**src/rtl/encoder4_2_seq.sv**
```systemverilog
// encoder4_2_seq
// Registered 4-to-2 priority encoder with sticky request latching and a
// valid/ready output handshake. Request pulses on d are collected in a
// pending register and issued one at a time, highest index first.
//
// Ports:
//   clk   in   rising-edge clock
//   rst   in   asynchronous active-high reset
//   d     in   [3:0] request lines, sampled every edge (pulses allowed)
//   ready in   downstream accepts the presented code this cycle
//   y     out  [1:0] encoded index of the issued request (valid when valid=1)
//   valid out  y carries an unconsumed code
//   ovf   out  sticky: a request was lost on an already-pending index
//   busy  out  combinational (pending != 0) | valid
module encoder4_2_seq (
    input  logic       clk,
    input  logic       rst,
    input  logic [3:0] d,
    input  logic       ready,
    output logic [1:0] y,
    output logic       valid,
    output logic       ovf,
    output logic       busy
);

    logic [3:0] pending;
    logic [1:0] sel_code;
    logic [3:0] clear_mask;
    logic       load;
    logic       lost;

    // Output slot can take a new code when empty or being drained this edge.
    assign load = (!valid || ready) && (pending != 4'b0000);

    // Priority pick from the registered pending bits only; fresh requests on
    // d never influence the code chosen in the same cycle.
    always_comb begin
        sel_code   = 2'b00;
        clear_mask = 4'b0000;
        if (pending[3]) begin
            sel_code = 2'b11;
        end else if (pending[2]) begin
            sel_code = 2'b10;
        end else if (pending[1]) begin
            sel_code = 2'b01;
        end else begin
            sel_code = 2'b00;
        end
        if (load) begin
            clear_mask = 4'b0001 << sel_code;
        end
    end

    // A re-request on the bit being cleared this edge simply re-arms it, so
    // only bits that stay pending count as lost.
    assign lost = |(d & pending & ~clear_mask);

    always_ff @(posedge clk or posedge rst) begin
        if (rst) begin
            pending <= 4'b0000;
            y       <= 2'b00;
            valid   <= 1'b0;
            ovf     <= 1'b0;
        end else begin
            pending <= (pending & ~clear_mask) | d;
            if (load) begin
                y     <= sel_code;
                valid <= 1'b1;
            end else if (valid && ready) begin
                valid <= 1'b0;
            end
            if (lost) begin
                ovf <= 1'b1;
            end
        end
    end

    assign busy = (pending != 4'b0000) || valid;

endmodule

```
**config.mk**
```make
export PLATFORM = asap7
export DESIGN_NAME = encoder4_2_seq
export DESIGN_NICKNAME = d
export VERILOG_FILES = /design/src/rtl/encoder4_2_seq.sv
export SDC_FILE = /design/constraint.sdc
export NUM_CORES = 1
export LEC_CHECK = 0
export ABC_AREA = 1
export CAP_MARGIN = 25
export CORE_AREA = 1.2 1.2 5.3 5.5
export CORNER = TC
export DETAILED_ROUTE_END_ITERATION = 16
export DIE_AREA = 0 0 6.5 6.7
export DONT_BUFFER_PORTS = 1
export GPL_ROUTABILITY_DRIVEN = 0
export GPL_TIMING_DRIVEN = 0
export SYNTH_ARGS = -nofsm -noshare
export SYNTH_HDL_FRONTEND = slang
export SYNTH_SLANG_ARGS = --single-unit
```
**constraint.sdc**
```tcl
# times in ps, capacitances in fF
create_clock -name clk -period 300 [get_ports clk]
set_input_delay 45 -clock clk [delete_from_list [all_inputs] [get_ports clk]]
set_output_delay 45 -clock clk [all_outputs]
set_load 5 [all_outputs]
```
Word level (Yosys, flattened, before mapping)
Index checks and enable logic that the tools add are counted.
Cells by class
  $add $sub $neg: 0
  $mul: 0
  divide/modulo/power cells: 0
  magnitude comparators: 0
  equality and inequality tests: 0
  shift-type cells: 1
  muxes and demuxes: 6
  bitwise operators: 5
  reductions and logical operators: 8
Operator list (count)
  4-bit AND: 3
  2-bit two-way mux: 2
  4-bit two-way mux: 1
  4-bit inverter: 1
  4-bit bitwise OR: 1
  4-bit nonzero test: 1
  4-bit OR reduction: 1
  1-bit by 2-bit << shifter with 4-bit output, first input constant: 1
  1-bit two-way mux: 3
  1-bit logical AND: 2
  1-bit logical OR: 2
  2-bit nonzero test: 1
  1-bit logical NOT: 1
Word-level totals
  register bits: 8
  latch bits: 0
  RAM bits: 0
  memory bits (read-only): 0
  input port bits: 7
  output and inout port bits: 5
  logic and storage cells: 24
  memories: 0

Longest topological paths before layout
Gate-level depths: netlist (run 1).
  depth in word-level cells: 8
  mapped depth: 5
  depth with buffers taken out: 5

Worst setup path after synthesis (run 1)
OpenSTA, ideal clock, no wires.
  path kind: reg-to-output
  start: reg pending[3]
  end: out busy
  data arrival time: 155.7 ps
  data required time: 255.0 ps
  setup slack: 99.3 ps
  stages on the path, launching flop included: 4
  path buffers: 0
  path through: DFFASRHQNx1 NAND2x2 NOR2x2 NAND2x1
Between the ends
  longest elaborated chain between the ends: 2
Ends and longest elaborated chain
  start: declaration: line 26  | logic [3:0] pending;
  start signal: assignment: line 65  | pending <= (pending & ~clear_mask) | d;
  4-bit nonzero test: line 78  | assign busy = (pending != 4'b0000) || valid;
  1-bit logical OR: line 78
  end: declaration: line 23  | output logic busy
Every way passes these cells.

Worst setup path in the final report (run 1)
Ends and elaborated chain as after synthesis.

==> results of run 1 <==
[synthesized netlist by cell type, drive strengths merged]
library cell   n
OR2            1
NAND3          2
OAI21          1
INV           11
AOI21          2
DFFASRHQN      8
NOR2           7
AO21           5
TIEHI          1
NAND2          9
[per-layer routing]
metal / vias up / GRT usage / routed length (µm)
M5: 0 / 0.0298 / 6
M4: 6 / 0.0184 / 7
M1: 151 / - / -
M6: 0 / 0 / 0
M2: 197 / 0.0569 / 39
M7: - / 0 / 0
M3: 15 / 0.0678 / 45
[how the worst min path moves through the flow]
stage	slack, ps	endpoint	start	cells after the start
floorplan	41	ovf	rst	1
global placement	45	y[1]	rst	1
detailed placement	45	pending[0]	rst	1
CTS	2	y[1]	rst	1
global route	3	pending[0]	rst	1
finish	2	pending[0]	rst	1
[cells by family after synthesis]
logic type,after synthesis,synth area share
other,1,0.00682
AOI/OAI and AO/OA,8,0.127
and+or+nand+nor,19,0.318
DFF,8,0.473
buffers and inverters,11,0.0750
[sequential cells by signal (all words and copies together), names as in the netlist]
signal	cells
ovf	1
pending	4
valid	1
y	2
[cell usage in the layout (no fill, tap or decap), drive strengths merged]
cell type / synthesis / routed
INV: 11 / 11
NAND2: 9 / 9
DFFASRHQN: 8 / 8
TIEHI: 1 / 8
NOR2: 7 / 7
AO21: 5 / 5
BUF: 0 / 3
AOI21: 2 / 2
NAND3: 2 / 2
OAI21: 1 / 1
OR2: 1 / 1
[per-stage QoR]
stage | instances | cell area [µm²] | worst slack, ps | util | hold slack [ps]
CTS | 87 | 7.81 | 48.3 | 0.476 | 2.43
global route | 87 | 7.81 | 41.9 | 0.476 | 2.61
detailed placement | 84 | 7.60 | 91.3 | 0.463 | 44.6
floorplan | 54 | 6.72 | 99.3 | - | 40.6
global placement | 84 | 7.60 | 92.1 | 0.463 | 44.6
finish | 87 | 7.81 | 49.9 | 0.476 | 2.45
[layout make-up]
type | instances | area, µm²
tie | 8 | 0.350
sequential | 8 | 3.03
clock buffer | 3 | 0.219
inverter | 11 | 0.481
multi-input combinational | 27 | 2.86
fill | 99 | 8.59
tap | 30 | 0.875
[report_power, final]
part	switching, W	total [W]	internal [W]
Combinational	0.00000631	0.00000922	0.00000291
Sequential	0.00000160	0.0000303	0.0000287
Clock	0.0000103	0.0000206	0.0000102
Total	0.0000182	0.0000600	0.0000418
[critical path: stages (launching register included)]
cell         delay [ps]
DFFASRHQNx1          80
NAND2x2              30
NOR2x2               23
NAND2x1              33
==> key figures, run 1 <==
Floorplan
  • Core ar.: 16.4 µm²
  • Chip width: 6.50 µm
  • Std cell rows: 15
  • DIE HEIGHT: approximately 6.7 µm
  • Initial Util: 0.391
  • I/O pins: 12
  • Die area: 43.6 µm²

Worst setup path
  • Crit path to: busy
  • CP startpoint: pending[3]
  • Crit end category: output pin
  • Setup CP Type: flip-flop to output pin
  • Reg2reg setup slack: 99 ps
  • Critical Path Fanout Max: 4
  • Crit start category: flip-flop
  • Critical path arrival: between 200 and 250 ps
  • FF-to-FF Start: pending[3]
  • R2R Path End: ovf
  • Worst path required time: 255 ps
  • Reg2Reg Depth: 5

Timing
  • Setup TNS: 0 ps
  • Hold Violations, Final: 0
  • Slew Viols, Final: 0
  • Fmax: roughly 4.0 GHz
  • Unrepaired setup endpoints after global routing: false
  • Worst Tran Pin Value: slightly below 70 ps
  • Period minus WS final: between 200 and 300 ps
  • Worst relative slew slack: 0.786
  • Worst Clk Skew: 1.77 ps
  • Part of the cycle the worst path needs: 0.834
  • # setup viols final: 0

Clocking
  • Clock sinks: 8
  • Clock buffer depth: 2
  • Clock slew at reported path FFs: 15 ps
  • CTS tree: built
  • CTS resizes: 0
  • Post-CTS Setup Bufs: 0
  • Total CTS buffers: 3
  • H-tree levels: 1
  • Root buffer cell: BUFx2
  • Latest clock arrival within the worst-skew pair: ~37 ps
  • Hold-fix buffers, CTS: 0

Logic synthesis
  • Yosys warnings: 1
  • Post-synth top area cell: DFFASRHQNx1
  • #FFs+latches synth: 8
  • Netlist cell types: 13
  • Netlist Area Pre-Place: 6.42 µm²
  • Register area share after synthesis: 0.473
  • Mapped Cells: 47
  • Syn avg cell area: 0.136 µm²
  • Top cell type's share of synthesized area: 0.473
  • Synth area leaders: DFFASRHQNx1, NAND2x1, INVx1, NOR2x2, NOR2x1

Global route
  • Number of global-route vias before repair: about 420
  • First-pass GRT wire length: 172 µm
  • GRT Util Overall: 0.0347
  • GRT overflow: 0
  • Largest net degree at the start of global routing: 9

Layout
  • Layout cell share with drive strength beyond 1: 0.175
  • Ant. Diodes: 0
  • # nets final: 66
  • Layout area overhead: 21.8%

Power and ir drop
  • PD cells: 7680 nW/µm²
  • Leak pwr: 4.36 nW
  • Total power: ~0.000060 W
  • Maximum VDD drop: 1690 µV

Place
  • IO buf count: 0
  • DP HPWL: about 86 µm

Outcome
  • Status: complete, no violations

Drt
  • Number of routed nets with antenna violations: 0
  • Vias/cell: around 4.2
  • Post-route DRC violation count: 0
  • Initial DRC Count: 7
  • Routed len/inst: ~1.1 µm
  • Total Wirelength: a little under 100 µm
  • Detailed Routing Iterations Pass 1: 2
  • Vias: 369

Min path
  • Hold WC Path Type: primary input to async pin

Run
  • Max-Cap Viols: 0
Power figures use the tool's default switching activity.
==> inputs of run 2 (changes only) <==
==> constraint.sdc (replaced) <==
# times in ps, capacitances in fF
create_clock -name clk -period 230 [get_ports clk]
set_input_delay 34.5 -clock clk [delete_from_list [all_inputs] [get_ports clk]]
set_output_delay 34.5 -clock clk [all_outputs]
set_load 5 [all_outputs]
==> key figures, run 2 (synthesis results as in run 1) <==
Layout
  • Most frequent cells in the layout: INVx1, DFFASRHQNx1, TIEHIx1 (was INVx1, NAND2x1, DFFASRHQNx1, TIEHIx1, NOR2x1)
  • Top Registers: pending x4, y x2 (unchanged)
  • Ant. Diodes: 0 (unchanged)
  • Biggest register: pending (unchanged)
  • Layout area overhead: 31.4% (was 21.8%)
  • Fillcell total: 98 (was 99)
  • Max reg flops: 4 (unchanged)
  • # nets final: 73 (was 66)
  • Commonest non-fill, non-tap cell in the layout: INVx1 (unchanged)
  • Layout cell share with drive strength beyond 1: 0.281 (was 0.175)
  • Non-filler cells, final: 94 (was 87)

Global route
  • Number of global-route vias before repair: 427 (was 423)
  • GRT overflow: 0 (unchanged)
  • GRT Util Overall: 0.0347 (unchanged)
  • Largest net degree at the start of global routing: 9 (unchanged)
  • First-pass GRT wire length: 172 µm (unchanged)

Worst setup path
  • Setup CP Type: flip-flop to output pin (unchanged)
  • Crit start category: flip-flop (unchanged)
  • Critical Path Fanout Max: 3 (was 4)
  • Critical path arrival: 185 ps (was 205 ps)
  • Crit end category: output pin (unchanged)
  • Reg2reg setup slack: 23 ps (was 99 ps)
  • Worst path required time: 196 ps (was 255 ps)

Drt
  • Detailed Routing Iterations Pass 1: 1 (was 2)
  • Number of routed nets with antenna violations: 0 (unchanged)
  • Total Wirelength: 103 µm (was 99 µm)
  • Post-route DRC violation count: 0 (unchanged)
  • M3 wire len: 48 µm (was 45 µm)
  • Initial DRC Count: 0 (was 7)
  • Vias/cell: 4.51 (was 4.24)
  • Vias: 424 (was 369)
  • M4 wire len: 7 µm (unchanged)
  • Routed len/inst: 1.10 µm (was 1.14 µm)
  • WL M2: 40 µm (was 39 µm)

Place
  • IO buf count: 0 (unchanged)
  • Placed insts: 84 (unchanged)
  • Dpl ws: 22.3 ps (was 91.3 ps)
  • DP HPWL: 85.7 µm (unchanged)

Power and ir drop
  • Maximum VDD drop: 2030 µV (was 1690 µV)
  • Leak pwr: 5.09 nW (was 4.36 nW)
  • Power share of the sequential group: 0.486 (was 0.504)
  • Internal Pwr Total: 0.0000564 W (was 0.0000418 W)
  • Switching power: 0.0000245 W (was 0.0000182 W)
  • Clock share of power: 0.331 (was 0.342)
  • Switching share of total power: 0.302 (was 0.304)
  • PD cells: 9600 nW/µm² (was 7680 nW/µm²)
  • Comb power frac: 0.183 (was 0.154)

Timing
  • Setup WS post-layout: 10.2 ps (was 49.9 ps)
  • Hold Violations, Final: 0 (unchanged)
  • # setup viols final: 0 (unchanged)
  • Worst Tran Pin Value: 69.0 ps (was 68.4 ps)
  • Fmax: 4.55 GHz
  • Setup TNS: 0 ps (unchanged)
  • Slew Viols, Final: 0 (unchanged)
  • Unrepaired setup endpoints after global routing: false (unchanged)
  • Part of the cycle the worst path needs: 0.956
  • Period minus WS final: 220 ps
  • Worst Clk Skew: 1.82 ps (was 1.77 ps)
  • Worst relative slew slack: 0.784 (was 0.786)

Floorplan
  • Initial Util: 0.391 (unchanged)
  • DIE HEIGHT: 6.70 µm (unchanged)
  • I/O pins: 12 (unchanged)
  • Std cell rows: 15 (unchanged)
  • Die area: 43.6 µm² (unchanged)
  • Core ar.: 16.4 µm² (unchanged)
  • Chip width: 6.50 µm (unchanged)

Clocking
  • Clock buffer depth: 2 (unchanged)
  • H-tree levels: 1 (unchanged)
  • Root buffer cell: BUFx2 (unchanged)
  • Clock slew at reported path FFs: 15 ps (about the same)
  • Latest clock arrival within the worst-skew pair: 37 ps (about the same)
  • CTS tree: built (unchanged)
  • Total CTS buffers: 3 (unchanged)
  • Clock sinks: 8 (unchanged)

Run
  • Max-Cap Viols: 0 (unchanged)

Min path
  • Hold WC Path Type: primary input to flip-flop (was primary input to async pin)

Outcome
  • Status: complete, no violations (unchanged)
## run 2: power groups by stage
stage	combinational, W	clock, W	sequential, W
floorplan	0.0000113	0	0.0000401
global placement	0.0000120	0	0.0000402
detailed placement	0.0000121	0	0.0000403
CTS	0.0000133	0.0000274	0.0000395
global route	0.0000158	0.0000294	0.0000394
finish	0.0000148	0.0000268	0.0000393
## run 2: layout make-up
class / instances / area [µm²] / share of cell area
multi-input combinational: 27 / 2.92 / 0.346
sequential: 8 / 3.03 / 0.360
tap: 30 / 0.875 / 0.104
timing repair buffer: 7 / 0.554 / 0.0657
inverter: 11 / 0.481 / 0.0571
clock buffer: 3 / 0.219 / 0.0260
tie: 8 / 0.350 / 0.0415
## run 2: layer usage
metal  vias to the layer above  part of all wire  global-route usage
M6                           0                 0                   0
M1                         166                 -                   -
M2                         233              0.39              0.0561
M7                           -                 0                   0
M5                           0             0.058              0.0298
M3                          17              0.47              0.0686
M4                           8             0.068              0.0184
## run 2: path summary, 6_finish.rpt
check,endpoint,start,cells after the start
min in group asynchronous,pending[0],rst,2
setup / recovery,busy,pending[2],3
setup reg to reg,ovf,pending[2],6
hold / removal,pending[3],d[3],2
max in group asynchronous,ovf,rst,2
hold reg to reg,ovf,ovf,3
## run 2: metrics by stage
| stage | area (µm²) | utilization | hold WS, ps | power, W |
|---|---|---|---|---|
| detailed placement | 7.60 | 0.463 | 34.1 | 0.0000524 |
| floorplan | 6.72 | - | 30.1 | 0.0000514 |
| global route | 8.43 | 0.514 | 0.255 | 0.0000846 |
| finish | 8.43 | 0.514 | 2.43 | 0.0000809 |
| CTS | 8.18 | 0.499 | 1.37 | 0.0000802 |
| global placement | 7.60 | 0.463 | 34.1 | 0.0000522 |
## run 2: what timing repair did
action / CTS / global route
hold buffers: 3 / 1
setup endpoints to repair: 1 / 1
pin swaps: 1 / 0
setup buffers: 1 / 2
hold endpoints to repair: 10 / 1
gates resized for setup: 1 / 0
## run 2: worst max-delay path, stage by stage (launching register included)
cell and delay [ps]:
DFFASRHQNx1 74, NAND2x2 26, NOR2x2 23, NAND2x2 24
==> inputs of run 3 (changes only) <==
--- a/config.mk
+++ b/config.mk
@@ -9,11 +9,13 @@
 export CAP_MARGIN = 25
 export CORE_AREA = 1.2 1.2 5.3 5.5
 export CORNER = TC
+export CTS_BUF_LIST = BUFx4_ASAP7_75t_R BUFx8_ASAP7_75t_R
 export DETAILED_ROUTE_END_ITERATION = 16
 export DIE_AREA = 0 0 6.5 6.7
 export DONT_BUFFER_PORTS = 1
 export GPL_ROUTABILITY_DRIVEN = 0
 export GPL_TIMING_DRIVEN = 0
+export RECOVER_POWER = 25
 export SYNTH_ARGS = -nofsm -noshare
 export SYNTH_HDL_FRONTEND = slang
 export SYNTH_SLANG_ARGS = --single-unit
==> key figures, run 3 (synthesis results as in run 1) <==
Outcome
  • Status: complete, no violations (unchanged)

Min path
  • Min-delay src: d[1] (was d[3])
  • Hold WC Path Type: primary input to flip-flop (unchanged)
  • Hold endpoint: ovf (was pending[3])
  • Hold depth: 2 (unchanged)

Worst setup path
  • Critical path arrival: 186 ps (was 185 ps)
  • Critical Path Fanout Max: 3 (unchanged)
  • FF-to-FF Start: pending[2] (unchanged)
  • Crit start category: flip-flop (unchanged)
  • Crit end category: output pin (unchanged)
  • Setup CP Type: flip-flop to output pin (unchanged)
  • Reg2Reg Depth: 6 (unchanged)
  • R2R Path End: ovf (unchanged)
  • Reg2reg setup slack: 24 ps (was 23 ps)
  • Worst path required time: 196 ps (about the same)

Drt
  • Vias: 411 (was 424)
  • Routed len/inst: 1.07 µm (was 1.10 µm)
  • Number of routed nets with antenna violations: 0 (unchanged)
  • Initial DRC Count: 7 (was 0)
  • Vias/cell: 4.28 (was 4.51)
  • Total Wirelength: 103 µm (unchanged)
  • Detailed Routing Iterations Pass 1: 2 (was 1)
  • Post-route DRC violation count: 0 (unchanged)

Layout
  • Register area: 3.03 µm² (unchanged)
  • Cell area after layout: 8.68 µm² (was 8.43 µm²)
  • Fillcell total: 96 (was 98)
  • Multi-input logic area: 2.92 µm² (unchanged)
  • Top Registers: pending x4, y x2 (unchanged)
  • Biggest register: pending (unchanged)
  • # nets final: 75 (was 73)
  • Max reg flops: 4 (unchanged)
  • Layout cell share with drive strength beyond 1: 0.303 (was 0.281)
  • Ant. Diodes: 0 (unchanged)
  • Most frequent cells in the layout: INVx1, DFFASRHQNx1, TIEHIx1 (unchanged)
  • Non-filler cells, final: 96 (was 94)
  • Commonest non-fill, non-tap cell in the layout: INVx1 (unchanged)
  • Layout area overhead: 35.2% (was 31.4%)

Floorplan
  • Std cell rows: 15 (unchanged)
  • Chip width: 6.50 µm (unchanged)
  • Die area: 43.6 µm² (unchanged)
  • I/O pins: 12 (unchanged)
  • Initial Util: 0.391 (unchanged)
  • DIE HEIGHT: 6.70 µm (unchanged)
  • Core ar.: 16.4 µm² (unchanged)

Run
  • Max-Cap Viols: 0 (unchanged)

Clocking
  • Root buffer cell: BUFx4 (was BUFx2)
  • Clock sinks: 8 (unchanged)
  • Clock slew at reported path FFs: 13 ps (was 15 ps)
  • Total CTS buffers: 3 (unchanged)
  • H-tree levels: 1 (unchanged)
  • Clock buffer depth: 2 (unchanged)
  • Latest clock arrival within the worst-skew pair: 46 ps (was 37 ps)
  • CTS tree: built (unchanged)

Power and ir drop
  • Leak pwr: 5.52 nW (was 5.09 nW)
  • PD cells: 10500 nW/µm² (was 9600 nW/µm²)
  • Maximum VDD drop: 2330 µV (was 2030 µV)

Timing
  • Fmax: 4.54 GHz (was 4.55 GHz)
  • Period minus WS final: 220 ps (about the same)
  • Setup TNS: 0 ps (unchanged)
  • Part of the cycle the worst path needs: 0.958 (was 0.956)
  • Slew Viols, Final: 0 (unchanged)
  • Worst relative slew slack: 0.783 (was 0.784)
  • # setup viols final: 0 (unchanged)
  • Worst Tran Pin Value: 69.5 ps (was 69.0 ps)
  • Hold Violations, Final: 0 (unchanged)
  • Setup WS post-layout: 9.60 ps (was 10.2 ps)
  • Unrepaired setup endpoints after global routing: false (unchanged)
  • Worst Clk Skew: 1.08 ps (was 1.82 ps)

Place
  • DP HPWL: 85.7 µm (unchanged)
  • Dpl ws: 22.3 ps (unchanged)
  • IO buf count: 0 (unchanged)
  • Cell Area, Placed: 7.60 µm² (unchanged)
  • Placed insts: 84 (unchanged)

Global route
  • First-pass GRT wire length: 176 µm (was 172 µm)
  • Number of global-route vias before repair: 439 (was 427)
  • Largest net degree at the start of global routing: 9 (unchanged)
  • GRT overflow: 0 (unchanged)
  • GRT Util Overall: 0.0353 (was 0.0347)
run 3: changes by cell type in the layout (fill, tap and decap cells not counted):
cell and change:
BUFx3 +1, BUFx4 +3, BUFx2 -2
run 3: report_power, final:
part	internal [W]	switching [W]
Sequential	0.0000375	0.00000190
Clock	0.0000233	0.0000135
Combinational	0.00000593	0.00000920
run 3: through the flow:
| stage | hold WS (ps) | utilization | power (W) |
|---|---|---|---|
| 5_1_grt | 2.77 | 0.529 | 0.0000951 |
| 4_1_cts | 2.26 | 0.518 | 0.0000910 |
| 3_3_place_gp | 34.1 | 0.463 | 0.0000522 |
| 2_1_floorplan | 30.1 | - | 0.0000514 |
| 6_report | 1.91 | 0.529 | 0.0000913 |
| 3_5_place_dp | 34.1 | 0.463 | 0.0000524 |
run 3: routing by layer:
metal  global-route usage  vias to the layer above  wire length [µm]
M2                 0.0578                      219                41
M1                      -                      169                 -
M7                      0                        -                 0
M4                 0.0165                        6                 6
M5                 0.0298                        0                 6
M3                 0.0709                       17                48
M6                      0                        0                 0
run 3: how the worst max path moves through the flow:
stage                     depth (start not counted)    to        from  slack [ps]
after floorplan                                   5   ovf  pending[3]          34
after global placement                            5   ovf  pending[3]          26
after detailed placement                          5   ovf  pending[3]          22
after CTS                                         3  busy  pending[3]           3
after global routing                              3  busy  pending[2]           3
final                                             3  busy  pending[2]          10
run 3: what timing repair did:
action	4_1_cts	5_1_grt
pin swaps	3	0
hold buffers	5	0
endpoints found under the hold margin	13	0
setup buffers	2	2
gates resized for setup	1	0
endpoints found under the setup margin	1	1
run 3: critical path, cell delays in order, from the launching register on:
cell and delay, ps:
DFFASRHQNx1 73, NAND2x2 26, NOR2x2 16, NAND2x2 23
run 3: area by class of cell:
type | count | share of cell area
tie | 8 | 0.0403
sequential | 8 | 0.350
tap | 30 | 0.101
timing repair buffer | 9 | 0.0824
inverter | 11 | 0.0555
clock buffer | 3 | 0.0353
multi-input combinational | 27 | 0.336
